## config.mk

```make
export PLATFORM = ihp-sg13g2
export DESIGN_NAME = lsu
export DESIGN_NICKNAME = d
export VERILOG_FILES = /design/src/rtl/lsu.sv
export SDC_FILE = /design/constraint.sdc
export NUM_CORES = 1
export LEC_CHECK = 0
export BUFFER_PORTS_ARGS = -buffer_cell sg13g2_buf_2
export CAP_MARGIN = 10
export CORE_ASPECT_RATIO = 1.5
export CORE_MARGIN = 20
export CORE_UTILIZATION = 52
export CTS_CLUSTER_DIAMETER = 30
export CTS_CLUSTER_SIZE = 4
export DETAILED_ROUTE_END_ITERATION = 12
export GPL_ROUTABILITY_DRIVEN = 0
export HOLD_SLACK_MARGIN = 0.03
export PLACE_DENSITY = 0.91
export SLEW_MARGIN = 30
export SYNTH_ARGS = -nofsm -noshare
export SYNTH_HDL_FRONTEND = slang
export SYNTH_SLANG_ARGS = --single-unit
```

## constraint.sdc

```tcl
create_clock -name clk_i -period 1.5 [get_ports clk_i]
set_input_delay 0.3 -clock clk_i [delete_from_list [all_inputs] [get_ports clk_i]]
set_output_delay 0.3 -clock clk_i [all_outputs]
set_load 0.01 [all_outputs]
```

## src/rtl/lsu.sv

```systemverilog
// ---------------------------------------------------------------------------
// lsu : load/store unit sitting directly behind the ALU.
//
// Takes the ALU result as the effective address and runs a single
// data-memory transaction over a req/gnt/rvalid bus.  Load data is returned
// lane-aligned and sign- or zero-extended.  At most one transaction is in
// flight; the pipeline stalls while lsu_ready_o is low.
//
// Optional feature (compile-time macro LSU_TIMEOUT_EN):
//   Defined   -> a bus watchdog abandons a transaction that has waited
//                TIMEOUT_CYCLES cycles for gnt/rvalid and reports an error.
//   Undefined -> no watchdog; the unit waits on the bus indefinitely.
// ---------------------------------------------------------------------------
module lsu #(
  parameter int DATA_WIDTH     = 32,
  parameter int TIMEOUT_CYCLES = 255
) (
  input  logic                    clk_i,
  input  logic                    rst_ni,
  // execute-stage side
  input  logic                    lsu_req_i,
  input  logic                    lsu_we_i,
  input  logic [1:0]              lsu_size_i,
  input  logic                    lsu_sign_ext_i,
  input  logic [DATA_WIDTH-1:0]   lsu_addr_i,
  input  logic [DATA_WIDTH-1:0]   lsu_wdata_i,
  output logic                    lsu_ready_o,
  output logic                    lsu_rvalid_o,
  output logic [DATA_WIDTH-1:0]   lsu_rdata_o,
  output logic                    lsu_err_o,
  // data-memory bus side
  output logic                    data_req_o,
  input  logic                    data_gnt_i,
  output logic [DATA_WIDTH-1:0]   data_addr_o,
  output logic                    data_we_o,
  output logic [3:0]              data_be_o,
  output logic [DATA_WIDTH-1:0]   data_wdata_o,
  input  logic                    data_rvalid_i,
  input  logic [DATA_WIDTH-1:0]   data_rdata_i
);

  localparam logic [1:0] SIZE_BYTE = 2'b00;
  localparam logic [1:0] SIZE_HALF = 2'b01;

  typedef enum logic [1:0] {
    IDLE        = 2'd0,
    WAIT_GNT    = 2'd1,
    WAIT_RVALID = 2'd2
  } state_e;

  state_e state_q, state_d;

  // Registered transaction attributes; the data_* bus outputs come straight
  // from these so they stay stable while the request waits for a grant.
  logic [DATA_WIDTH-1:0] addr_q;
  logic [DATA_WIDTH-1:0] wdata_q;
  logic [3:0]            be_q;
  logic                  we_q;
  logic [1:0]            size_q;
  logic                  sign_q;
  logic [1:0]            off_q;

  // Completion reporting.
  logic                  rvalid_q;
  logic                  err_q;
  logic [DATA_WIDTH-1:0] rdata_q;

  // Request decode.
  logic                  accept;
  logic                  misaligned;
  logic [1:0]            req_off;
  logic [3:0]            req_be;
  logic [DATA_WIDTH-1:0] req_wdata;

  // Response handling.
  logic                  rsp_load_done;
  logic [DATA_WIDTH-1:0] rsp_shifted;
  logic [DATA_WIDTH-1:0] rsp_extended;

  // Watchdog expiry (always 0 when the watchdog is not built).
  logic                  timeout;

  assign req_off = lsu_addr_i[1:0];
  assign accept  = (state_q == IDLE) && lsu_req_i;

  // ------------------------------------------------------------------------
  // Request decode: alignment check and byte enables.  Size 2'b11 is handled
  // exactly like a word access.
  // ------------------------------------------------------------------------
  always_comb begin
    misaligned = 1'b0;
    req_be     = 4'b1111;
    case (lsu_size_i)
      SIZE_BYTE: begin
        req_be = 4'b0001 << req_off;
      end
      SIZE_HALF: begin
        misaligned = req_off[0];
        req_be     = 4'b0011 << req_off;
      end
      default: begin
        misaligned = (req_off != 2'b00);
        req_be     = 4'b1111;
      end
    endcase
  end

  // Store data replication: every byte lane carries the byte that the
  // selected lane would need, so the memory only has to honour data_be_o.
  for (genvar gi = 0; gi < 4; gi++) begin : g_wdata_lane
    assign req_wdata[gi*8 +: 8] =
        (lsu_size_i == SIZE_BYTE) ? lsu_wdata_i[7:0] :
        (lsu_size_i == SIZE_HALF) ? lsu_wdata_i[(gi % 2)*8 +: 8] :
                                    lsu_wdata_i[gi*8 +: 8];
  end

  // ------------------------------------------------------------------------
  // Optional bus watchdog.
  // ------------------------------------------------------------------------
`ifdef LSU_TIMEOUT_EN
  localparam int CNT_W = $clog2(TIMEOUT_CYCLES) + 1;

  logic [CNT_W-1:0] tmo_cnt_q;
  logic             bus_event;

  // Count cycles spent on the bus; held at zero while idle so it starts
  // from zero on every entry to WAIT_GNT.
  always_ff @(posedge clk_i) begin
    if (!rst_ni) begin
      tmo_cnt_q <= '0;
    end else if (state_q == IDLE) begin
      tmo_cnt_q <= '0;
    end else begin
      tmo_cnt_q <= tmo_cnt_q + 1'b1;
    end
  end

  assign bus_event = (state_q == WAIT_GNT) ? data_gnt_i : data_rvalid_i;
  assign timeout   = (state_q != IDLE) && !bus_event &&
                     (tmo_cnt_q == CNT_W'(TIMEOUT_CYCLES - 1));
`else
  logic unused_timeout_cfg;
  assign unused_timeout_cfg = ^TIMEOUT_CYCLES;
  assign timeout            = 1'b0;
`endif

  // ------------------------------------------------------------------------
  // FSM
  // ------------------------------------------------------------------------

  // State register.
  always_ff @(posedge clk_i) begin
    if (!rst_ni) begin
      state_q <= IDLE;
    end else begin
      state_q <= state_d;
    end
  end

  // Next-state logic; a misaligned request is consumed without leaving IDLE.
  always_comb begin
    state_d = state_q;
    case (state_q)
      IDLE: begin
        if (lsu_req_i && !misaligned) begin
          state_d = WAIT_GNT;
        end
      end
      WAIT_GNT: begin
        if (data_gnt_i) begin
          state_d = WAIT_RVALID;
        end else if (timeout) begin
          state_d = IDLE;
        end
      end
      WAIT_RVALID: begin
        if (data_rvalid_i || timeout) begin
          state_d = IDLE;
        end
      end
      default: begin
        state_d = IDLE;
      end
    endcase
  end

  // State-decoded outputs: handshake with the pipeline and the bus request.
  always_comb begin
    lsu_ready_o = 1'b0;
    data_req_o  = 1'b0;
    case (state_q)
      IDLE:     lsu_ready_o = 1'b1;
      WAIT_GNT: data_req_o  = 1'b1;
      default: begin
        lsu_ready_o = 1'b0;
        data_req_o  = 1'b0;
      end
    endcase
  end

  // ------------------------------------------------------------------------
  // Load data alignment and extension.  The response is only ever for the
  // registered access, so the registered offset/size/sign drive it.
  // ------------------------------------------------------------------------
  assign rsp_shifted   = data_rdata_i >> {off_q, 3'b000};
  assign rsp_load_done = (state_q == WAIT_RVALID) && data_rvalid_i && !we_q;

  always_comb begin
    rsp_extended = data_rdata_i;
    case (size_q)
      SIZE_BYTE: rsp_extended = {{(DATA_WIDTH-8){sign_q & rsp_shifted[7]}},
                                 rsp_shifted[7:0]};
      SIZE_HALF: rsp_extended = {{(DATA_WIDTH-16){sign_q & rsp_shifted[15]}},
                                 rsp_shifted[15:0]};
      default:   rsp_extended = data_rdata_i;
    endcase
  end

  // ------------------------------------------------------------------------
  // Datapath registers.
  // ------------------------------------------------------------------------

  // Capture the accepted operation; held until the next accept.
  always_ff @(posedge clk_i) begin
    if (!rst_ni) begin
      addr_q  <= '0;
      wdata_q <= '0;
      be_q    <= '0;
      we_q    <= 1'b0;
      size_q  <= 2'b00;
      sign_q  <= 1'b0;
      off_q   <= 2'b00;
    end else if (accept) begin
      addr_q  <= {lsu_addr_i[DATA_WIDTH-1:2], 2'b00};
      wdata_q <= req_wdata;
      be_q    <= req_be;
      we_q    <= lsu_we_i;
      size_q  <= lsu_size_i;
      sign_q  <= lsu_sign_ext_i;
      off_q   <= req_off;
    end
  end

  // One-cycle completion and error pulses.
  always_ff @(posedge clk_i) begin
    if (!rst_ni) begin
      rvalid_q <= 1'b0;
      err_q    <= 1'b0;
    end else begin
      rvalid_q <= (state_q == WAIT_RVALID) && data_rvalid_i;
      err_q    <= (accept && misaligned) || timeout;
    end
  end

  // Load result register; stores and errors leave it untouched.
  always_ff @(posedge clk_i) begin
    if (!rst_ni) begin
      rdata_q <= '0;
    end else if (rsp_load_done) begin
      rdata_q <= rsp_extended;
    end
  end

  assign data_addr_o  = addr_q;
  assign data_we_o    = we_q;
  assign data_be_o    = be_q;
  assign data_wdata_o = wdata_q;

  assign lsu_rvalid_o = rvalid_q;
  assign lsu_err_o    = err_q;
  assign lsu_rdata_o  = rdata_q;

endmodule

```

==> reports/results.tsv, run 1 <==
metric	value	unit
sequential fraction of the synthesis area	0.514	
CP required	1.66	ns
slew margin rel.	0.820	
pre-CTS worst setup slack	0.218	ns
vias in the first global route	5377	
Die X	155	um
Worst Hold Class	in -> reg	
Storage cell area	5290	um2
slowest stage delay, CP	0.23	ns
die area	32900	um2
# IOs	210	
Starting DRT DRC Count	382	
overall routing resource usage	0.107	
Post-Synthesis Cell Area	10300	um2
core area	19100	um2
WL/cell	26.9	um
final setup skew	0.0105	ns
Final HPWL DP	21.7	mm
Max IR drop VDD	5.31	mV
violated checks	max-fanout violations	
Clock transition at path regs	0.03	ns
critical-path maximum fanout	8	
detailed-route vias per instance	5.58	
share of cells above drive strength 1	0.258	
Final setup viols	0	
worst-path cell chain	buf_1 > buf_2 > nor2_1 > a21oi_1 > mux2_1 > a21oi_2 > a21oi_1	
# H-tree levels	4	
critical path's slowest cell	dfrbpq_1	
Tmin final	1.23	ns
antenna violations before repair	0	
critical path endpoint category	flop	
routed wire length	26.4	mm
RSZ-0062 raised after global routing	false	
FF+latch count, synth	108	
Max Fclk	811	MHz
Initial Utilization	0.540	
CP arrival	1.39	ns
library cells used by synthesis	30	
multi-input logic area	4240	um2
CTS sink cnt	108	
Initial DRT Pass Iterations	4	
ANT nets after route	0	
die height	212	um
largest net degree at the start of global routing	17	
antenna cells	0	
synth-to-layout area growth	32.4	%
Hold Fails Final Rpt	0	
Max Buffers Root-to-Sink	2	
number of remaining DRC errors	0	
Tightest Pin Transition	0.450	ns
tap cell count	0	
Fillers	861	
final period utilization	0.822	
syn_area_per_cell	16.4	um2
status	finished, violations left	
critical path type	reg -> reg	
PostCTS Resize Cnt	0	
Setup WS post-layout	0.267	ns
CTS root buf	buf_8	
Worst-Skew Late Latency	0.30	ns
Tot Pwr	0.00733	W
global-route wire length before repair	38.7	mm
Startpoint Class	flop	
Crit path top cell by count	a21oi_1	
CTS tree	done	
LEAKAGE	437	nW
Max-Cap Viols	0	
max-slew violation count	0	
Synth warnings	1	
Rows	44	
Setup TNS	0	ns
post-CTS setup buffers	0	
max-fanout violation count	1	
gr ovfl total	0	
PD cells	538	nW/um2
Port Buffers	207	
number of hold buffers added after CTS	0	
# nets final	1083	
TritonCTS buffer count	17	
fin util	0.714	
via count	5467	
Post-Synthesis Cells	627	
## synth_stat cells, drive strengths merged
cell type / n / share of area
or4: 1 / 0.0014
o21ai: 59 / 0.052
nor2: 43 / 0.031
inv: 9 / 0.0051
a22oi: 16 / 0.017
a21o: 8 / 0.0099
nand3b: 1 / 0.0012
buf: 57 / 0.068
nor3: 7 / 0.0062
nand2: 115 / 0.081
dfrbpq: 108 / 0.51
tiehi: 1 / 0.00071
nand2b: 10 / 0.0088
and2: 2 / 0.0018
mux2: 31 / 0.055
nand3: 2 / 0.0018
or2: 2 / 0.0018
a21oi: 147 / 0.14
tielo: 1 / 0.00071
nor2b: 6 / 0.0060
a221oi: 1 / 0.0014
## through the flow
stage | cells | cell area (um2) | hold slack (ns)
after global placement | 959 | 12900 | 0.279
after CTS | 980 | 13600 | 0.150
after floorplan | 735 | 11100 | 0.262
final | 980 | 13600 | 0.170
after detailed placement | 959 | 12900 | 0.286
after global routing | 980 | 13600 | 0.144
## worst max-delay path, delay by kind of cell, from the launching register on
kind | cells | cell delay (ns)
compound gates | 3 | 0.34
buf+inv | 2 | 0.32
flops | 1 | 0.23
mux | 1 | 0.14
simple gates | 1 | 0.06
## layout by cell type (no fill, tap or decap), types with 3 or more instances in the layout
master / count
buf_2: 213
a21oi_1: 136
nand2_1: 114
dfrbpq_1: 108
tiehi: 108
buf_1: 64
o21ai_1: 59
nor2_1: 40
mux2_1: 31
a22oi_1: 16
buf_16: 16
inv_1: 11
a21oi_2: 11
nand2b_1: 10
a21o_1: 8
nor3_1: 7
nor2b_1: 4
nor2_2: 3
buf_8: 3
## worst paths after layout
path	startpoint	end	slack, ns	cells after the start
max	off_q[0]	lsu_rdata_o[15]	0.27	7
min	lsu_we_i	data_we_o	0.17	3
max reg2reg	off_q[0]	lsu_rdata_o[15]	0.27	7
min reg2reg	data_wdata_o[18]	data_wdata_o[18]	0.29	2
## sequential cells by signal (all words and copies together), names as in the netlist, 2 cells and up
register	flops
data_be_o	4
off_q	2
size_q	2
lsu_rdata_o	32
data_wdata_o	32
state_q	2
data_addr_o	30
## routing by layer
metal | GRT usage | wire [um] | part of all wire | vias to the layer above
Metal5 | 0 | 0 | 0 | -
Metal4 | 0.00362 | 1100 | 0.042 | 0
Metal1 | - | - | - | 2825
Metal3 | 0.156 | 11300 | 0.43 | 171
Metal2 | 0.282 | 13900 | 0.53 | 2471
## layout make-up
type / count / share of cell area
Multi-Input combinational cell: 451 / 0.311
Tie cell: 110 / 0.0586
Clock buffer: 17 / 0.0550
Inverter: 9 / 0.00386
Timing Repair Buffer: 281 / 0.181
Clock inverter: 4 / 0.00160
Sequential cell: 108 / 0.388
## power breakdown
| part | internal, W | switching [W] |
|---|---|---|
| registers | 0.00408 | 0.0000557 |
| clock network | 0.00160 | 0.000824 |
| logic | 0.000322 | 0.000445 |
| total | 0.00601 | 0.00133 |
## cells by family after synthesis
group	synth area share
flops	0.514
simple gates	0.142
mux	0.0546
compound gates	0.215
buf+inv	0.0728
other cells	0.00141
(Power assumes the default switching activity.)
==> run 2, diff against run 1 <==
CORE_UTILIZATION = 47   (was 52)
PLACE_DENSITY = 0.87   (was 0.91)
clock period = 1.11 ns   (was 1.5 ns; I/O delays follow)
==> reports/results.tsv, run 2 (synthesized netlist as in run 1, its figures left out) <==
metric	value	unit	change
TritonCTS buffer count	17		unchanged
Tightest Pin Transition	0.183	ns	-0.267 ns
synth-to-layout area growth	37.3	%	
Tmin final	1.11	ns	-0.119 ns
largest net degree at the start of global routing	17		unchanged
Max IR drop VDD	28.6	mV	+440%
critical path's slowest cell	or4_1		
CTS root buf	buf_8		
slowest stage delay, CP	0.30	ns	+0.07 ns
Max Fclk	898	MHz	+11%
detailed-route vias per instance	5.52		-1.0%
number of hold buffers added after CTS	0		unchanged
die height	221	um	+4.2%
Startpoint Class	flop		
vias in the first global route	5313		-1.2%
max-slew violation count	0		unchanged
worst-path cell chain	nand3_1 > a21oi_1 > a221oi_1 > or4_1 > buf_4 > a21oi_1		
Setup WS post-layout	-0.00336	ns	-0.271 ns
Cells after DPL	978		+2.0%
Port Buffers	207		unchanged
# nets final	1107		+2.2%
PD cells	704	nW/um2	+31%
global-route wire length before repair	38.9	mm	+0.48%
Tot Pwr	0.00996	W	+36%
critical path type	reg -> reg		
slew margin rel.	0.927		+0.107
# IOs	210		unchanged
CTS tree	done		
most frequent cells in the layout	buf_2, a21oi_1, nand2_1		
critical-path maximum fanout	8		unchanged
Area after DPL	13100	um2	+2.2%
critical path endpoint category	flop		
status	finished, violations left		
WL/cell	27.0	um	+0.21%
Hold Fails Final Rpt	0		unchanged
antenna cells	0		unchanged
CTS sink cnt	108		unchanged
Worst-Skew Late Latency	0.30	ns	about the same
Clock transition at path regs	0.03	ns	about the same
routed wire length	27.1	mm	+2.7%
Die X	161	um	+3.8%
RSZ-0062 raised after global routing	true		
design area	14100	um2	+3.7%
number of remaining DRC errors	0		unchanged
Rows	47		+6.8%
Final HPWL DP	22.4	mm	+3.2%
share of cells above drive strength 1	0.295		+0.0367
Worst Hold Class	in -> reg		
# H-tree levels	4		unchanged
Max Buffers Root-to-Sink	2		unchanged
final setup skew	0.00404	ns	-0.00642 ns
Initial DRT Pass Iterations	5		+1
commonest non-fill, non-tap cell in the layout	buf_2		
Starting DRT DRC Count	301		-21%
core area	21400	um2	+12%
CP required	1.28	ns	-0.38 ns
pre-CTS worst setup slack	-0.104	ns	-0.322 ns
Final setup viols	1		+1
via count	5544		+1.4%
LEAKAGE	553	nW	+27%
tap cell count	0		unchanged
gr ovfl total	0		unchanged
Initial Utilization	0.481		-0.0586
ANT nets after route	0		unchanged
overall routing resource usage	0.0993		-0.00739
CP arrival	1.28	ns	-0.11 ns
fin cells	1004		+2.4%
violated checks	max-fanout violations, negative setup slack		
max-fanout violation count	1		unchanged
die area	35600	um2	+8.2%
final period utilization	1.00		+0.181
Max-Cap Viols	0		unchanged
antenna violations before repair	0		unchanged
Crit path top cell by count	a21oi_1		
worst hold slack	0.0946	ns	-0.0757 ns
## run 2: cell types whose count changed in the layout (fill, tap and decap cells not counted), sizes merged
| cell | change |
|---|---|
| buf | +24 |
## run 2: layer usage
metal	global-route usage	vias to the layer above	routed length (um)
Metal1	-	2873	-
Metal2	0.264	2489	14400
Metal3	0.145	182	11400
Metal4	0.00374	0	1220
Metal5	0	-	0
## run 2: path summary, 6_finish.rpt
check	cells past startpoint	slack, ns	endpoint	startpoint
setup / recovery	6	-0.003	lsu_rdata_o[20]	size_q[0]
hold / removal	3	0.09	data_addr_o[3]	lsu_addr_i[3]
setup reg to reg	6	-0.003	lsu_rdata_o[20]	size_q[0]
hold reg to reg	1	0.28	state_q[0]	state_q[1]
## run 2: where the power goes
part	total, W	internal [W]	switching (W)
registers	0.00559	0.00552	0.0000745
logic	0.00110	0.000491	0.000610
clock network	0.00326	0.00217	0.00110
total	0.00996	0.00817	0.00178
## run 2: what timing repair did
action / CTS / global route
pin swaps: 3 / 5
setup endpoints to repair: 9 / 73
gates resized for setup: 4 / 25
setup buffers: 3 / 2
## run 2: layout make-up
class | instances | area, um2
clock inverter | 4 | 21.8
sequential | 108 | 5300
inverter | 9 | 52.6
fill | 1075 | 7270
multi-input combinational | 451 | 4270
tie | 110 | 798
timing repair buffer | 305 | 2940
clock buffer | 17 | 749
## run 2: worst max-delay path, delay by kind of cell, from the launching register on
kind                   cells  cell delay [ns]
flip-flops                 1             0.23
AO/OA/AOI/OAI              3             0.23
AND/OR/NAND/NOR            2             0.39
buffers and inverters      1             0.14
## run 2: per-stage QoR
step	setup TNS (ns)	util
6_report	-0.00336	0.660
4_1_cts	-0.00225	0.653
2_1_floorplan	0	-
3_3_place_gp	0	0.613
3_5_place_dp	-0.598	0.614
5_1_grt	-0.150	0.660
==> run 3, diff against run 2 <==
CORE_ASPECT_RATIO = 0.75   (was 1.5)
==> reports/results.tsv, run 3 (synthesized netlist as in run 1, its figures left out) <==
metric	value	unit	change
detailed-route vias per instance	5.46		-1.0%
Clock transition at path regs	0.03	ns	about the same
status	finished, violations left		
Final setup viols	0		-1
gr ovfl total	0		unchanged
Port Buffers	207		unchanged
synth-to-layout area growth	35.6	%	
CTS sink cnt	108		unchanged
share of cells above drive strength 1	0.292		-0.00278
Die X	211	um	+31%
CP required	1.28	ns	about the same
Initial Utilization	0.484		+0.00337
Initial DRT Pass Iterations	4		-1
die area	35500	um2	-0.34%
Rows	33		-30%
reg-to-reg slack, setup	0.04	ns	+0.04 ns
routed wire length	26.3	mm	-3.0%
violated checks	max-fanout violations		
Starting DRT DRC Count	258		-14%
crit path from	off_q[0]		
Tmin final	1.07	ns	-0.0393 ns
WL/cell	26.4	um	-1.9%
via count	5426		-2.1%
Fillers	1067		-0.74%
antenna violations before repair	0		unchanged
critical path endpoint category	flop		
commonest non-fill, non-tap cell in the layout	buf_2		
overall routing resource usage	0.0980		-0.00125
reg2reg path depth	7		+1
r2r startpoint	off_q[0]		
most frequent cells in the layout	buf_2, a21oi_1, nand2_1		
CTS root buf	buf_8		
Hold Fails Final Rpt	0		unchanged
Max IR drop VDD	11.1	mV	-61%
pre-CTS worst setup slack	-0.00324	ns	+0.101 ns
worst setup path end	lsu_rdata_o[5]		
critical-path maximum fanout	8		unchanged
# H-tree levels	4		unchanged
Max Fclk	931	MHz	+3.7%
PD cells	715	nW/um2	+1.5%
LEAKAGE	550	nW	-0.46%
max-slew violation count	0		unchanged
CP arrival	1.25	ns	-0.03 ns
antenna cells	0		unchanged
tap cell count	0		unchanged
global-route wire length before repair	39.4	mm	+1.3%
Tot Pwr	0.00998	W	+0.23%
Max-Cap Viols	0		unchanged
TritonCTS buffer count	17		unchanged
final setup skew	0.00662	ns	+0.00258 ns
# IOs	210		unchanged
ANT nets after route	0		unchanged
vias in the first global route	5600		+5.4%
# nets final	1096		-0.99%
Tightest Pin Transition	0.240	ns	+0.0565 ns
Worst Hold Class	in -> reg		
CTS tree	done		
core area	21300	um2	-0.70%
number of remaining DRC errors	0		unchanged
Final HPWL DP	21.6	mm	-3.5%
Setup WS post-layout	0.0360	ns	+0.0393 ns
reg2reg end	lsu_rdata_o[5]		
max-fanout violation count	1		unchanged
Startpoint Class	flop		
final period utilization	0.968		-0.0354
Worst-Skew Late Latency	0.30	ns	about the same
Max Buffers Root-to-Sink	2		unchanged
largest net degree at the start of global routing	17		unchanged
critical path type	reg -> reg		
number of hold buffers added after CTS	0		unchanged
die height	168	um	-24%
slew margin rel.	0.904		-0.0225
run 3: cell types whose count changed in the layout (fill, tap and decap cells not counted), sizes merged:
cell / change
buf: -11
run 3: layer usage:
| metal | wire, um | up-vias | GRT usage | share of wire |
|---|---|---|---|---|
| Metal2 | 12900 | 2461 | 0.225 | 0.49 |
| Metal1 | - | 2849 | - | - |
| Metal5 | 0 | - | 0 | 0 |
| Metal3 | 12800 | 116 | 0.171 | 0.49 |
| Metal4 | 533 | 0 | 0.00239 | 0.020 |
run 3: layout make-up:
class	count	area, um2	share of cell area
flip-flops and latches	108	5300	0.380
multi-input cells	451	4270	0.306
repair buffers	294	2760	0.198
tie cells	110	798	0.0572
clock buffers	17	749	0.0537
inverters	9	52.6	0.00377
clock inverters	4	21.8	0.00156
run 3: where the power goes:
| part | internal [W] | total (W) | switching [W] |
|---|---|---|---|
| sequential | 0.00551 | 0.00559 | 0.0000717 |
| combinational | 0.000480 | 0.00109 | 0.000614 |
| clock | 0.00217 | 0.00330 | 0.00113 |
| total | 0.00816 | 0.00998 | 0.00181 |
run 3: worst min path at each step:
stage,from,to,slack (ns),depth (start not counted)
after floorplan,state_q[1],state_q[0],0.26,1
after detailed placement,state_q[1],state_q[0],0.28,1
after global placement,state_q[1],state_q[0],0.27,1
after CTS,lsu_addr_i[18],data_addr_o[18],0.07,3
after global routing,lsu_addr_i[18],data_addr_o[18],0.07,3
final,lsu_addr_i[18],data_addr_o[18],0.09,3
run 3: timing repair:
action                     4_1_cts  5_1_grt
setup buffers                    0        2
resized for setup                1       21
setup endpoints to repair        1       51
pin swaps                        0        3
run 3: per-stage QoR:
| stage | cells | hold WS (ns) | util | area, um2 | setup TNS (ns) |
|---|---|---|---|---|---|
| detailed placement | 970 | 0.285 | 0.615 | 13100 | -0.00391 |
| global placement | 970 | 0.271 | 0.615 | 13100 | 0 |
| global route | 993 | 0.0684 | 0.657 | 14000 | -0.0471 |
| CTS | 991 | 0.0717 | 0.652 | 13900 | 0 |
| finish | 993 | 0.0909 | 0.657 | 14000 | 0 |
| floorplan | 735 | 0.262 | - | 11100 | 0 |
run 3: worst max-delay path, stage by stage (launching register included):
cell and delay [ns]:
dfrbpq_2 0.21, buf_8 0.09, buf_4 0.10, nor2b_2 0.19
a22oi_1 0.16, nor2_2 0.09, a21oi_2 0.04, a21oi_1 0.07
